===== config.mk =====
export PLATFORM = asap7
export DESIGN_NAME = ps2_kbd
export DESIGN_NICKNAME = d
export VERILOG_FILES = /design/src/rtl/ps2_kbd.sv
export SDC_FILE = /design/constraint.sdc
export NUM_CORES = 1
export LEC_CHECK = 0
export BUFFER_PORTS_ARGS = -buffer_cell BUFx2_ASAP7_75t_R
export CORE_MARGIN = 1.2
export CORE_UTILIZATION = 62
export CORNER = TC
export DETAILED_ROUTE_END_ITERATION = 12
export PLACE_DENSITY = 0.92
export SETUP_SLACK_MARGIN = 2.0
export SYNTH_ARGS = -nofsm -noshare
export SYNTH_HDL_FRONTEND = slang
export SYNTH_SLANG_ARGS = --single-unit

===== constraint.sdc =====
# times in ps, capacitances in fF
create_clock -name clk -period 930 [get_ports clk]
set_input_delay 46.5 -clock clk [delete_from_list [all_inputs] [get_ports clk]]
set_output_delay 46.5 -clock clk [all_outputs]
set_load 1 [all_outputs]

===== src/rtl/ps2_kbd.sv =====
// PS/2 keyboard receiver with scancode FIFO and DATA/STATUS bus slave registers.
// Optional frame-stall timeout is enabled by defining PS2_TIMEOUT_EN.
`ifndef XLEN
`define XLEN 32
`endif
`ifndef SLAVE_WIDTH
`define SLAVE_WIDTH 20
`endif

// state    | meaning
// S_IDLE   | waiting for a start bit (data = 0 on a falling ps2_clk)
// S_DATA   | shifting in 8 data bits, LSB first
// S_PARITY | sampling the odd-parity bit
// S_STOP   | sampling the stop bit; push or flag an error
module ps2_kbd #(
  parameter int FIFO_DEPTH     = 8,
  parameter int SYNC_STAGES    = 2,
  parameter int TIMEOUT_CYCLES = 5000
) (
  input  logic                            clk,
  input  logic                            rst,
  input  logic                            ps2_clk,
  input  logic                            ps2_data,
  input  logic                            bus_req,
  input  logic                            bus_wen,
  input  logic [2:0]                      bus_mode,
  input  logic [`XLEN-`SLAVE_WIDTH-1:0]   bus_addr,
  input  logic [`XLEN-1:0]                bus_dat_i,
  output logic [`XLEN-1:0]                bus_dat_o,
  output logic                            bus_ready
);

  localparam int AW  = $clog2(FIFO_DEPTH);
  localparam int BAW = `XLEN - `SLAVE_WIDTH;

  typedef enum logic [1:0] {S_IDLE, S_DATA, S_PARITY, S_STOP} state_t;

  logic [SYNC_STAGES-1:0] clk_sync, data_sync;
  logic                   clk_prev, clk_s, bit_s, fall;

  state_t     state, state_nxt;
  logic [7:0] shreg, shreg_nxt;
  logic [2:0] bitcnt, bitcnt_nxt;
  logic       par_ok, par_ok_nxt;
  logic       push, perr_set, tout_set;

  logic [7:0] mem [FIFO_DEPTH];
  logic [AW:0] wptr, rptr, count;
  logic        full, empty, pop, push_ok, ovf_set;
  logic        ovf, perr, tout;
  logic [7:0]  head, cnt8;

  logic            acc, w1c;
  logic [`XLEN-1:0] status, rd_data;
  logic            unused_bits;

  // synchronisers idle high so reset never fakes a falling edge
  always_ff @(posedge clk) begin
    if (!rst) begin
      clk_sync  <= '1;
      data_sync <= '1;
      clk_prev  <= 1'b1;
    end else begin
      clk_sync  <= {clk_sync[SYNC_STAGES-2:0], ps2_clk};
      data_sync <= {data_sync[SYNC_STAGES-2:0], ps2_data};
      clk_prev  <= clk_s;
    end
  end

  assign clk_s = clk_sync[SYNC_STAGES-1];
  assign bit_s = data_sync[SYNC_STAGES-1];
  assign fall  = clk_prev & ~clk_s;

`ifdef PS2_TIMEOUT_EN
  logic [15:0] tcnt;
  logic        timeout;

  always_ff @(posedge clk) begin
    if (!rst || fall || state == S_IDLE) tcnt <= '0;
    else                                 tcnt <= tcnt + 16'd1;
  end

  assign timeout = (state != S_IDLE) && (tcnt >= 16'(TIMEOUT_CYCLES));
`endif

  always_ff @(posedge clk) begin
    if (!rst) begin
      state  <= S_IDLE;
      shreg  <= '0;
      bitcnt <= '0;
      par_ok <= 1'b0;
    end else begin
      state  <= state_nxt;
      shreg  <= shreg_nxt;
      bitcnt <= bitcnt_nxt;
      par_ok <= par_ok_nxt;
    end
  end

  always_comb begin
    state_nxt  = state;
    shreg_nxt  = shreg;
    bitcnt_nxt = bitcnt;
    par_ok_nxt = par_ok;
    push       = 1'b0;
    perr_set   = 1'b0;
    tout_set   = 1'b0;
    if (fall) begin
      case (state)
        S_IDLE: begin
          if (!bit_s) begin
            state_nxt  = S_DATA;
            bitcnt_nxt = '0;
          end
        end
        S_DATA: begin
          shreg_nxt  = {bit_s, shreg[7:1]};
          bitcnt_nxt = bitcnt + 3'd1;
          if (bitcnt == 3'd7) state_nxt = S_PARITY;
        end
        S_PARITY: begin
          par_ok_nxt = (^shreg) ^ bit_s;
          state_nxt  = S_STOP;
        end
        default: begin
          state_nxt = S_IDLE;
          if (bit_s && par_ok) push = 1'b1;
          else                 perr_set = 1'b1;
        end
      endcase
    end
`ifdef PS2_TIMEOUT_EN
    else if (timeout) begin
      state_nxt = S_IDLE;
      tout_set  = 1'b1;
    end
`endif
  end

  assign count   = wptr - rptr;
  assign empty   = (wptr == rptr);
  assign full    = (count == (AW+1)'(FIFO_DEPTH));
  assign cnt8    = 8'(count);
  assign head    = mem[rptr[AW-1:0]];

  // a new request is accepted only while no response is in flight
  assign acc     = bus_req & ~bus_ready;
  assign pop     = acc & ~bus_wen & ~bus_addr[2] & ~empty;
  assign w1c     = acc & bus_wen & bus_addr[2];
  assign push_ok = push & (~full | pop);
  assign ovf_set = push & full & ~pop;

  always_ff @(posedge clk) begin
    if (push_ok) mem[wptr[AW-1:0]] <= shreg;
  end

  always_ff @(posedge clk) begin
    if (!rst) begin
      wptr <= '0;
      rptr <= '0;
      ovf  <= 1'b0;
      perr <= 1'b0;
    end else begin
      if (push_ok) wptr <= wptr + 1'b1;
      if (pop)     rptr <= rptr + 1'b1;
      ovf  <= ovf_set  | (ovf  & ~(w1c & bus_dat_i[2]));
      perr <= perr_set | (perr & ~(w1c & bus_dat_i[3]));
    end
  end

`ifdef PS2_TIMEOUT_EN
  always_ff @(posedge clk) begin
    if (!rst) tout <= 1'b0;
    else      tout <= tout_set | (tout & ~(w1c & bus_dat_i[4]));
  end
`else
  assign tout = 1'b0;
`endif

  assign status = `XLEN'({cnt8, 3'b000, tout, perr, ovf, full, ~empty});

  always_comb begin
    rd_data = '0;
    if (!bus_wen) begin
      if (bus_addr[2])  rd_data = status;
      else if (!empty)  rd_data = `XLEN'(head);
    end
  end

  always_ff @(posedge clk) begin
    if (!rst) begin
      bus_ready <= 1'b0;
      bus_dat_o <= '0;
    end else begin
      bus_ready <= acc;
      bus_dat_o <= acc ? rd_data : '0;
    end
  end

  assign unused_bits = ^{bus_mode, bus_dat_i[`XLEN-1:5], bus_dat_i[1:0],
                         bus_addr[BAW-1:3], bus_addr[1:0], tout_set};

endmodule


==> summary.txt, run 1 <==
Run status
  – Outcome: finished, final reports clean

Floorplan
  – Initial core utilization: about 65%
  – Row cnt: 40
  – I/O Pins: 86
  – Die ar.: 184 sq um
  – Die Ht: ~14 microns
  – Core region area: roughly 120 sq um
  – Chip width: roughly 14 microns

Critical path
  – R2R setup slack: 495 ps
  – Critical path fanouts, max: 26
  – Worst Path Required: around 1000 ps
  – CP startpoint kind: register
  – Reg-to-reg endpoint: mem[3][7]$_DFFE_PP_
  – FF-to-FF Start: wptr[1]$_SDFFE_PN0P_
  – Setup Crit Path Kind: reg2reg
  – Crit path DAT: just under 500 ps
  – Worst reg-to-reg path cell count: 5
  – Crit end category: register

Routing
  – Routed Antenna Nets: 0
  – M4 WL post-DR: between 150 and 200 microns
  – Pre-antenna DRT Iters: 4
  – DR iter-0 viols: between 150 and 200
  – Wirelength, routed: around 1400 microns
  – DR DRC count: 0
  – Routed wl M3: 668 microns
  – Vias per cell: between 7 and 8
  – DRT M2 WL: between 400 and 500 microns
  – Vias post-DR: roughly 5000
  – Avg WL per Cell: between 1.5 and 2 microns

Layout
  – Area delta synth->final: 2.77%
  – Final Core Density: 66.4%
  – Non-filler cells, final: about 680
  – Share of layout cells above drive strength 1: approximately a third
  – Nets: about 650
  – # diodes: 0

CTS
  – CTS sink cnt: ~110
  – Skew-Pair Late Insertion Delay: between 60 and 70 ps
  – Clock Path Buffers: 2
  – PostCTS Resize Cnt: 0
  – CTS tree: built
  – Clock slew at reported path FFs: about 29 ps
  – H-tree depth: 3
  – Total CTS buffers: 9
  – Clock root buffer: BUFx4

Power
  – VDD IR-drop max: approximately 2000 uV
  – Lkg Pwr: just over 80 nW
  – PwrDens: about 2700 mW/mm^2

Worst hold path
  – Worst hold path type: in2reg
  – Hold EP: perr$_SDFF_PN0_
  – Hold Crit Depth: 3
  – Worst Hold Launch: bus_dat_i[3]

Placement
  – Post-DP HPWL: ~970 microns
  – Placed insts: 660
  – GPL Wtd Cong: between 0.5 and 0.6
  – Worst slack, placed: approximately 510 ps
  – Port bufs: 21

Global route
  – Congestion Overflow GR: 0
  – First-pass GRT wire length: between 2000 and 2500 microns
  – Vias in the first global route: 4662
  – Largest net degree at the start of global routing: 54
  – All-layer global routing usage: slightly above 9%

Yosys
  – Distinct cells, synth: 33
  – Syn avg cell area: around 0.13 sq um
  – Synthesized area: approximately 77 sq um
  – #FFs+latches synth: 109
  – Synthesized instance count: between 500 and 600
  – Yosys Warn Count: 1
  – Sequential share of the synthesized area: around two fifths

STA
  – Fin crit share: a little under half
  – Slew HR: about a quarter
  – RSZ-0062 raised after global routing: no
  – Tmin final: around 430 ps
  – Setup violations, final: 0
  – TNS Setup: 0 ps
  – Final slew viol count: 0
  – Highest clock rate: ~2300 MHz
  – Number of hold violations in the final report: 0
  – Setup WS post-layout: between 400 and 500 ps
  – Tightest Pin Transition: about 240 ps
  – Worst Skew: between 4 and 5 ps

Job
  – Max-cap violations: 0
## layer usage
layer	global-route usage (%)	vias up	part of all wire, %
M6	0	0	0
M2	21.3	2696	35
M1	-	1973	-
M7	0	-	0
M5	3.34	2	3.0
M3	18.6	356	49
M4	2.09	34	13
## synthesized netlist by cell type, drive strengths merged
library cell / number / area [sq um]
XOR2: 2 / 0.321
BUF: 56 / 4.40
AND3: 26 / 2.39
AOI21: 40 / 4.67
OR4: 4 / 0.408
OA211: 46 / 5.37
OR3: 44 / 3.85
AO22: 1 / 0.131
NAND2: 54 / 4.78
AOI211: 1 / 0.175
TIELO: 1 / 0.0437
XNOR2: 14 / 2.25
OA21: 63 / 6.43
DFFHQN: 109 / 31.8
OA222: 1 / 0.175
FA: 1 / 0.204
AND4: 6 / 0.612
AO32: 2 / 0.233
AND2: 10 / 0.933
OAI21: 6 / 0.700
OR5: 2 / 0.233
NOR2: 8 / 0.700
OR2: 4 / 0.350
AO21: 16 / 1.40
AND5: 5 / 1.46
INV: 73 / 3.27
## cell usage in the layout, fill, tap and decap left out, types with 2 or more instances in the layout
cell type  synthesis  routed
NOR2x1             8       8
AND4x1             6       6
AND2x2             9       9
OR3x1             44      44
DFFHQNx1         109     109
OR2x2              4       4
AOI21x1           40      40
OA211x2           46      46
NAND2x1           53      53
AND5x2             5       5
AND3x1            25      25
BUFx4              0       9
INVx1             71      71
BUFx4f             0       3
OAI21x1            6       6
BUFx2             50      25
AO32x1             2       2
OR5x1              2       2
XNOR2x2           14      14
AO21x1            16      16
OA21x2            63      63
XOR2x2             2       2
TIELOx1            1      20
OR4x1              4       4
## state kept, by name, summed over array words and instances, names as in the netlist, 2 cells and up, named ones only
name       cells
mem           64
bus_dat_o     12
shreg          8
rptr           4
wptr           4
bitcnt         3
clk_sync       2
data_sync      2
state          2
## critical path, stage by stage, from the launching register on
cell      delay [ps]
DFFHQNx1         111
XNOR2x2           48
AND3x1            39
OAI21x1           77
NAND2x1           95
OA21x2            40
## area by class of cell
cell class | instances | area [sq um]
Clock buffer | 15 | 1.62
Fill cell | 569 | 40.2
Inverter | 73 | 3.27
Multi-Input combinational cell | 356 | 37.8
Sequential cell | 109 | 31.8
Tap cell | 80 | 2.33
Tie cell | 20 | 0.875
Timing Repair Buffer | 24 | 1.76
## worst max path at each step
| stage | startpoint | end | slack [ps] | depth (start not counted) |
|---|---|---|---|---|
| 2_1_floorplan | rptr[1]$_SDFFE_PN0P_ | rptr[3]$_SDFFE_PN0P_ | 625 | 7 |
| 3_3_place_gp | wptr[1]$_SDFFE_PN0P_ | mem[3][7]$_DFFE_PP_ | 512 | 5 |
| 3_5_place_dp | wptr[1]$_SDFFE_PN0P_ | mem[3][7]$_DFFE_PP_ | 507 | 5 |
| 4_1_cts | wptr[1]$_SDFFE_PN0P_ | mem[3][7]$_DFFE_PP_ | 505 | 5 |
| 5_1_grt | wptr[1]$_SDFFE_PN0P_ | mem[3][7]$_DFFE_PP_ | 482 | 5 |
| 6_report | wptr[1]$_SDFFE_PN0P_ | mem[3][7]$_DFFE_PP_ | 495 | 5 |
## per-stage QoR
stage / area, sq um / power, mW / hold WS, ps
2_1_floorplan: 78.1 / 0.149 / 45.7
3_3_place_gp: 77.6 / 0.148 / 45.8
3_5_place_dp: 77.6 / 0.148 / 46.8
4_1_cts: 79.4 / 0.215 / 1.81
5_1_grt: 79.4 / 0.219 / 0.197
6_report: 79.4 / 0.214 / 4.89
## where the power goes
part | leakage [nW] | switching (mW) | internal (mW)
Clock | 1.93 | 0.0420 | 0.0300
Combinational | 55.8 | 0.00264 | 0.00155
Sequential | 23.6 | 0.000422 | 0.138
## timing repair
| action | in CTS | in global routing |
|---|---|---|
| hold buffers | 2 | 0 |
| setup buffers | 0 | 0 |
| hold endpoints to repair | 2 | 0 |
## cell families (layout without fill, tap and decap cells)
group	Yosys count	after routing	synth area share, %
other cells	1	20	0.0566
xor+xnor	16	16	3.32
simple gates	163	163	20.3
fa+ha+maj	1	1	0.264
compound gates	176	176	24.9
flops	109	109	41.1
buf+inv	129	112	9.93
Power figures use the tool's default switching activity.
==> run 2: changes to the inputs <==
--- a/config.mk
+++ b/config.mk
@@ -5,12 +5,13 @@
 export SDC_FILE = /design/constraint.sdc
 export NUM_CORES = 1
 export LEC_CHECK = 0
+export ABC_AREA = 1
 export BUFFER_PORTS_ARGS = -buffer_cell BUFx2_ASAP7_75t_R
 export CORE_MARGIN = 1.2
-export CORE_UTILIZATION = 62
+export CORE_UTILIZATION = 53
 export CORNER = TC
 export DETAILED_ROUTE_END_ITERATION = 12
-export PLACE_DENSITY = 0.92
+export PLACE_DENSITY = 0.83
 export SETUP_SLACK_MARGIN = 2.0
 export SYNTH_ARGS = -nofsm -noshare
 export SYNTH_HDL_FRONTEND = slang
==> constraint.sdc (replaced) <==
# times in ps, capacitances in fF
create_clock -name clk -period 395 [get_ports clk]
set_input_delay 19.75 -clock clk [delete_from_list [all_inputs] [get_ports clk]]
set_output_delay 19.75 -clock clk [all_outputs]
set_load 1 [all_outputs]
==> run 2 against run 1 <==
Net effect:
- setup slack got worse by 460 ps
- synthesized cell count rose by 21%
- non-clock buffer count is 26 higher
==> summary.txt, run 2 <==
Run status
  – Outcome: finished, final reports clean

CTS
  – Clock Path Buffers: 2 (unchanged)
  – H-tree depth: 3 (unchanged)
  – Clock slew at reported path FFs: 30 ps (about the same)
  – Skew-Pair Late Insertion Delay: 67 ps (about the same)
  – PostCTS Resize Cnt: 0 (unchanged)
  – Post-CTS Hold Fix Bufs: 12 (+10)
  – Clock root buffer: BUFx4
  – Post CTS Setup Buffer Count: 0 (unchanged)
  – CTS tree: built
  – Total CTS buffers: 9 (unchanged)
  – CTS sink cnt: 109 (unchanged)

Global route
  – First-pass GRT wire length: 2600 microns (+17%)
  – Vias in the first global route: 5526 (+19%)
  – Largest net degree at the start of global routing: 59 (+9.3%)
  – Congestion Overflow GR: 0 (unchanged)
  – All-layer global routing usage: 8.22% (-1.1 points)

Yosys
  – Yosys Warn Count: 1 (unchanged)
  – Top FF cell, synth: DFFHQNx1
  – Syn avg cell area: 0.125 sq um (-4.0%)
  – Top-count cell post-synth: INVx1
  – Sequential share of the synthesized area: 35.3% (-5.8 points)
  – Synthesized instance count: 722 (+21%)
  – Post-synth top area share: 35.3% (-5.8 points)
  – Ys async rst share: 0% (unchanged)
  – #FFs+latches synth: 109 (unchanged)
  – Synth area leaders: DFFHQNx1, NAND3x1, NAND2x1
  – Post-synth top cells: INVx1, DFFHQNx1, NAND2x1, AO21x1, OAI21x1
  – Synth area leader: DFFHQNx1
  – Synthesized area: 90.0 sq um (+16%)
  – Distinct cells, synth: 34 (+3.0%)

Floorplan
  – Initial core utilization: 54.7% (-9.9 points)
  – Row cnt: 47 (+18%)
  – Die Ht: 15.4 microns (+14%)
  – Core region area: 164 sq um (+38%)
  – Die ar.: 238 sq um (+29%)
  – I/O Pins: 86 (unchanged)
  – Chip width: 15.4 microns (+14%)

Placement
  – Port bufs: 21 (unchanged)
  – Post-DP HPWL: 1140 microns (+17%)
  – Placed insts: 813 (+23%)
  – GPL Wtd Cong: 0.554 (-4.8%)

Layout
  – # diodes: 0 (unchanged)
  – Most frequent cells in the layout: INVx1, DFFHQNx1, NAND2x1
  – # fillers: 783 (+38%)
  – Max reg flops: 64 (unchanged)
  – Share of layout cells above drive strength 1: 15.5% (-16 points)
  – Area delta synth->final: 4.93%
  – Nets: 796 (+23%)
  – Non-filler cells, final: 841 (+24%)
  – Commonest non-fill, non-tap cell in the layout: INVx1

Routing
  – DR DRC count: 0 (unchanged)
  – DRT M2 WL: 600 microns (+28%)
  – DR iter-0 viols: 126 (-21%)
  – Wirelength, routed: 1570 microns (+16%)
  – Routed Antenna Nets: 0 (unchanged)
  – Pre-antenna DRT Iters: 4 (unchanged)
  – M4 WL post-DR: 113 microns (-33%)
  – Vias per cell: 6.82 (-8.8%)
  – Avg WL per Cell: 1.87 microns (-6.4%)
  – Vias post-DR: 5736 (+13%)
  – Routed wl M3: 812 microns (+22%)

Job
  – Max-cap violations: 0 (unchanged)

Power
  – Combinational share of power: 2.2% (+0.2 points)
  – Int Pwr: 0.428 mW (+150%)
  – Sequential power share: 60.2% (-4.3 points)
  – Lkg Pwr: 86.2 nW (+6.1%)
  – VDD IR-drop max: 2170 uV (+8.4%)
  – PwrDens: 5720 mW/mm^2 (+110%)
  – Clk pwr share: 37.6% (+4.0 points)
  – Sw Pwr: 0.113 mW (+150%)
  – Switching Fraction: 20.9% (-0.10 points)

STA
  – Number of hold violations in the final report: 0 (unchanged)
  – RSZ-0062 raised after global routing: no
  – Tightest Pin Transition: 154 ps (-88.3 ps)
  – Setup violations, final: 0 (unchanged)
  – Highest clock rate: 2760 MHz (+20%)
  – Tmin final: 362 ps (-72.9 ps)
  – Worst Skew: 4.67 ps (-0.0524 ps)
  – Fin crit share: 91.6% (+45 points)
  – Final slew viol count: 0 (unchanged)
  – Slew HR: 52.0% (+28 points)
  – TNS Setup: 0 ps (unchanged)

Critical path
  – Crit path DAT: 416 ps (-74 ps)
  – Worst Path Required: 449 ps (-536 ps)
  – Critical path fanouts, max: 58 (+120%)
  – Crit end category: register
  – Setup Crit Path Kind: reg2reg
  – CP startpoint kind: register

Worst hold path
  – Worst hold path type: in2reg
==> run 2: cell types whose count changed after synthesis, sizes merged, moves of 21 or more <==
cell / delta
AOI21: -21
INV: +49
OA21: -53
NAND3: +65
NAND2: +52
OA211: -36
OR3: -40
AO21: +61
OAI21: +63
==> run 2: logic make-up after synthesis <==
family | synth area share, %
flops | 35.3
fa+ha+maj | 0.227
xor+xnor | 3.06
buf+inv | 11.9
simple gates | 27.3
other cells | 0.0486
compound gates | 22.1
==> run 2: area by class of cell <==
| class | instances | area (sq um) | area share (%) |
|---|---|---|---|
| tie | 20 | 0.875 | 0.926 |
| multi-input combinational | 430 | 47.4 | 50.2 |
| inverter | 122 | 5.38 | 5.70 |
| clock buffer | 15 | 2.03 | 2.15 |
| clock inverter | 1 | 0.0729 | 0.0772 |
| timing repair buffer | 50 | 4.13 | 4.37 |
| tap | 94 | 2.74 | 2.90 |
| sequential | 109 | 31.8 | 33.7 |
==> run 2: layer usage <==
layer  up-vias  track usage [%]  share of wire [%]
M1        2296                -                  -
M2        3134             18.6                 38
M3         266             17.2                 52
M4          40             1.32                7.2
M5           0             2.55                2.9
M6           0                0                  0
M7           -                0                  0
==> run 2: worst max-delay path, stage by stage, from the launching register on <==
cell,delay [ps]
DFFHQNx1,84
INVx2,40
NOR2x1,25
INVx1,17
OAI21x1,18
NOR2x1,18
OAI21x1,16
OAI21x1,20
BUFx10,41
OAI21x1,22
NAND2x1,17
==> run 2: metrics by stage <==
step                      hold slack [ps]  util, %  total power, mW  setup WS [ps]  cell area (sq um)
after floorplan                      24.1        -            0.350           83.5               90.8
after global placement               43.3     55.6            0.349           59.6               91.4
after detailed placement             43.6     55.6            0.349           48.2               91.4
after CTS                            1.06     57.4            0.541           46.7               94.4
after global routing                0.940     57.4            0.552           22.8               94.4
final                                2.62     57.4            0.541           33.1               94.4
==> run 2: worst paths after layout <==
kind / startpoint / to / slack [ps] / depth (start not counted)
hold reg to reg: clk_sync[0]$_SDFF_PN1_ / clk_sync[1]$_SDFF_PN1_ / 45 / 1
setup / recovery: wptr[2]$_SDFFE_PN0P_ / mem[4][3]$_DFFE_PP_ / 33 / 10
hold / removal: bus_req / bus_ready$_SDFF_PN0_ / 3 / 4
setup reg to reg: wptr[2]$_SDFFE_PN0P_ / mem[4][3]$_DFFE_PP_ / 33 / 10
==> run 2: power groups by stage <==
stage               combinational (mW)  sequential, mW  clock [mW]
finish                          0.0117           0.325       0.203
global route                    0.0126           0.325       0.214
CTS                             0.0114           0.325       0.204
detailed placement             0.00941           0.340           0
global placement               0.00932           0.340           0
floorplan                       0.0105           0.340           0
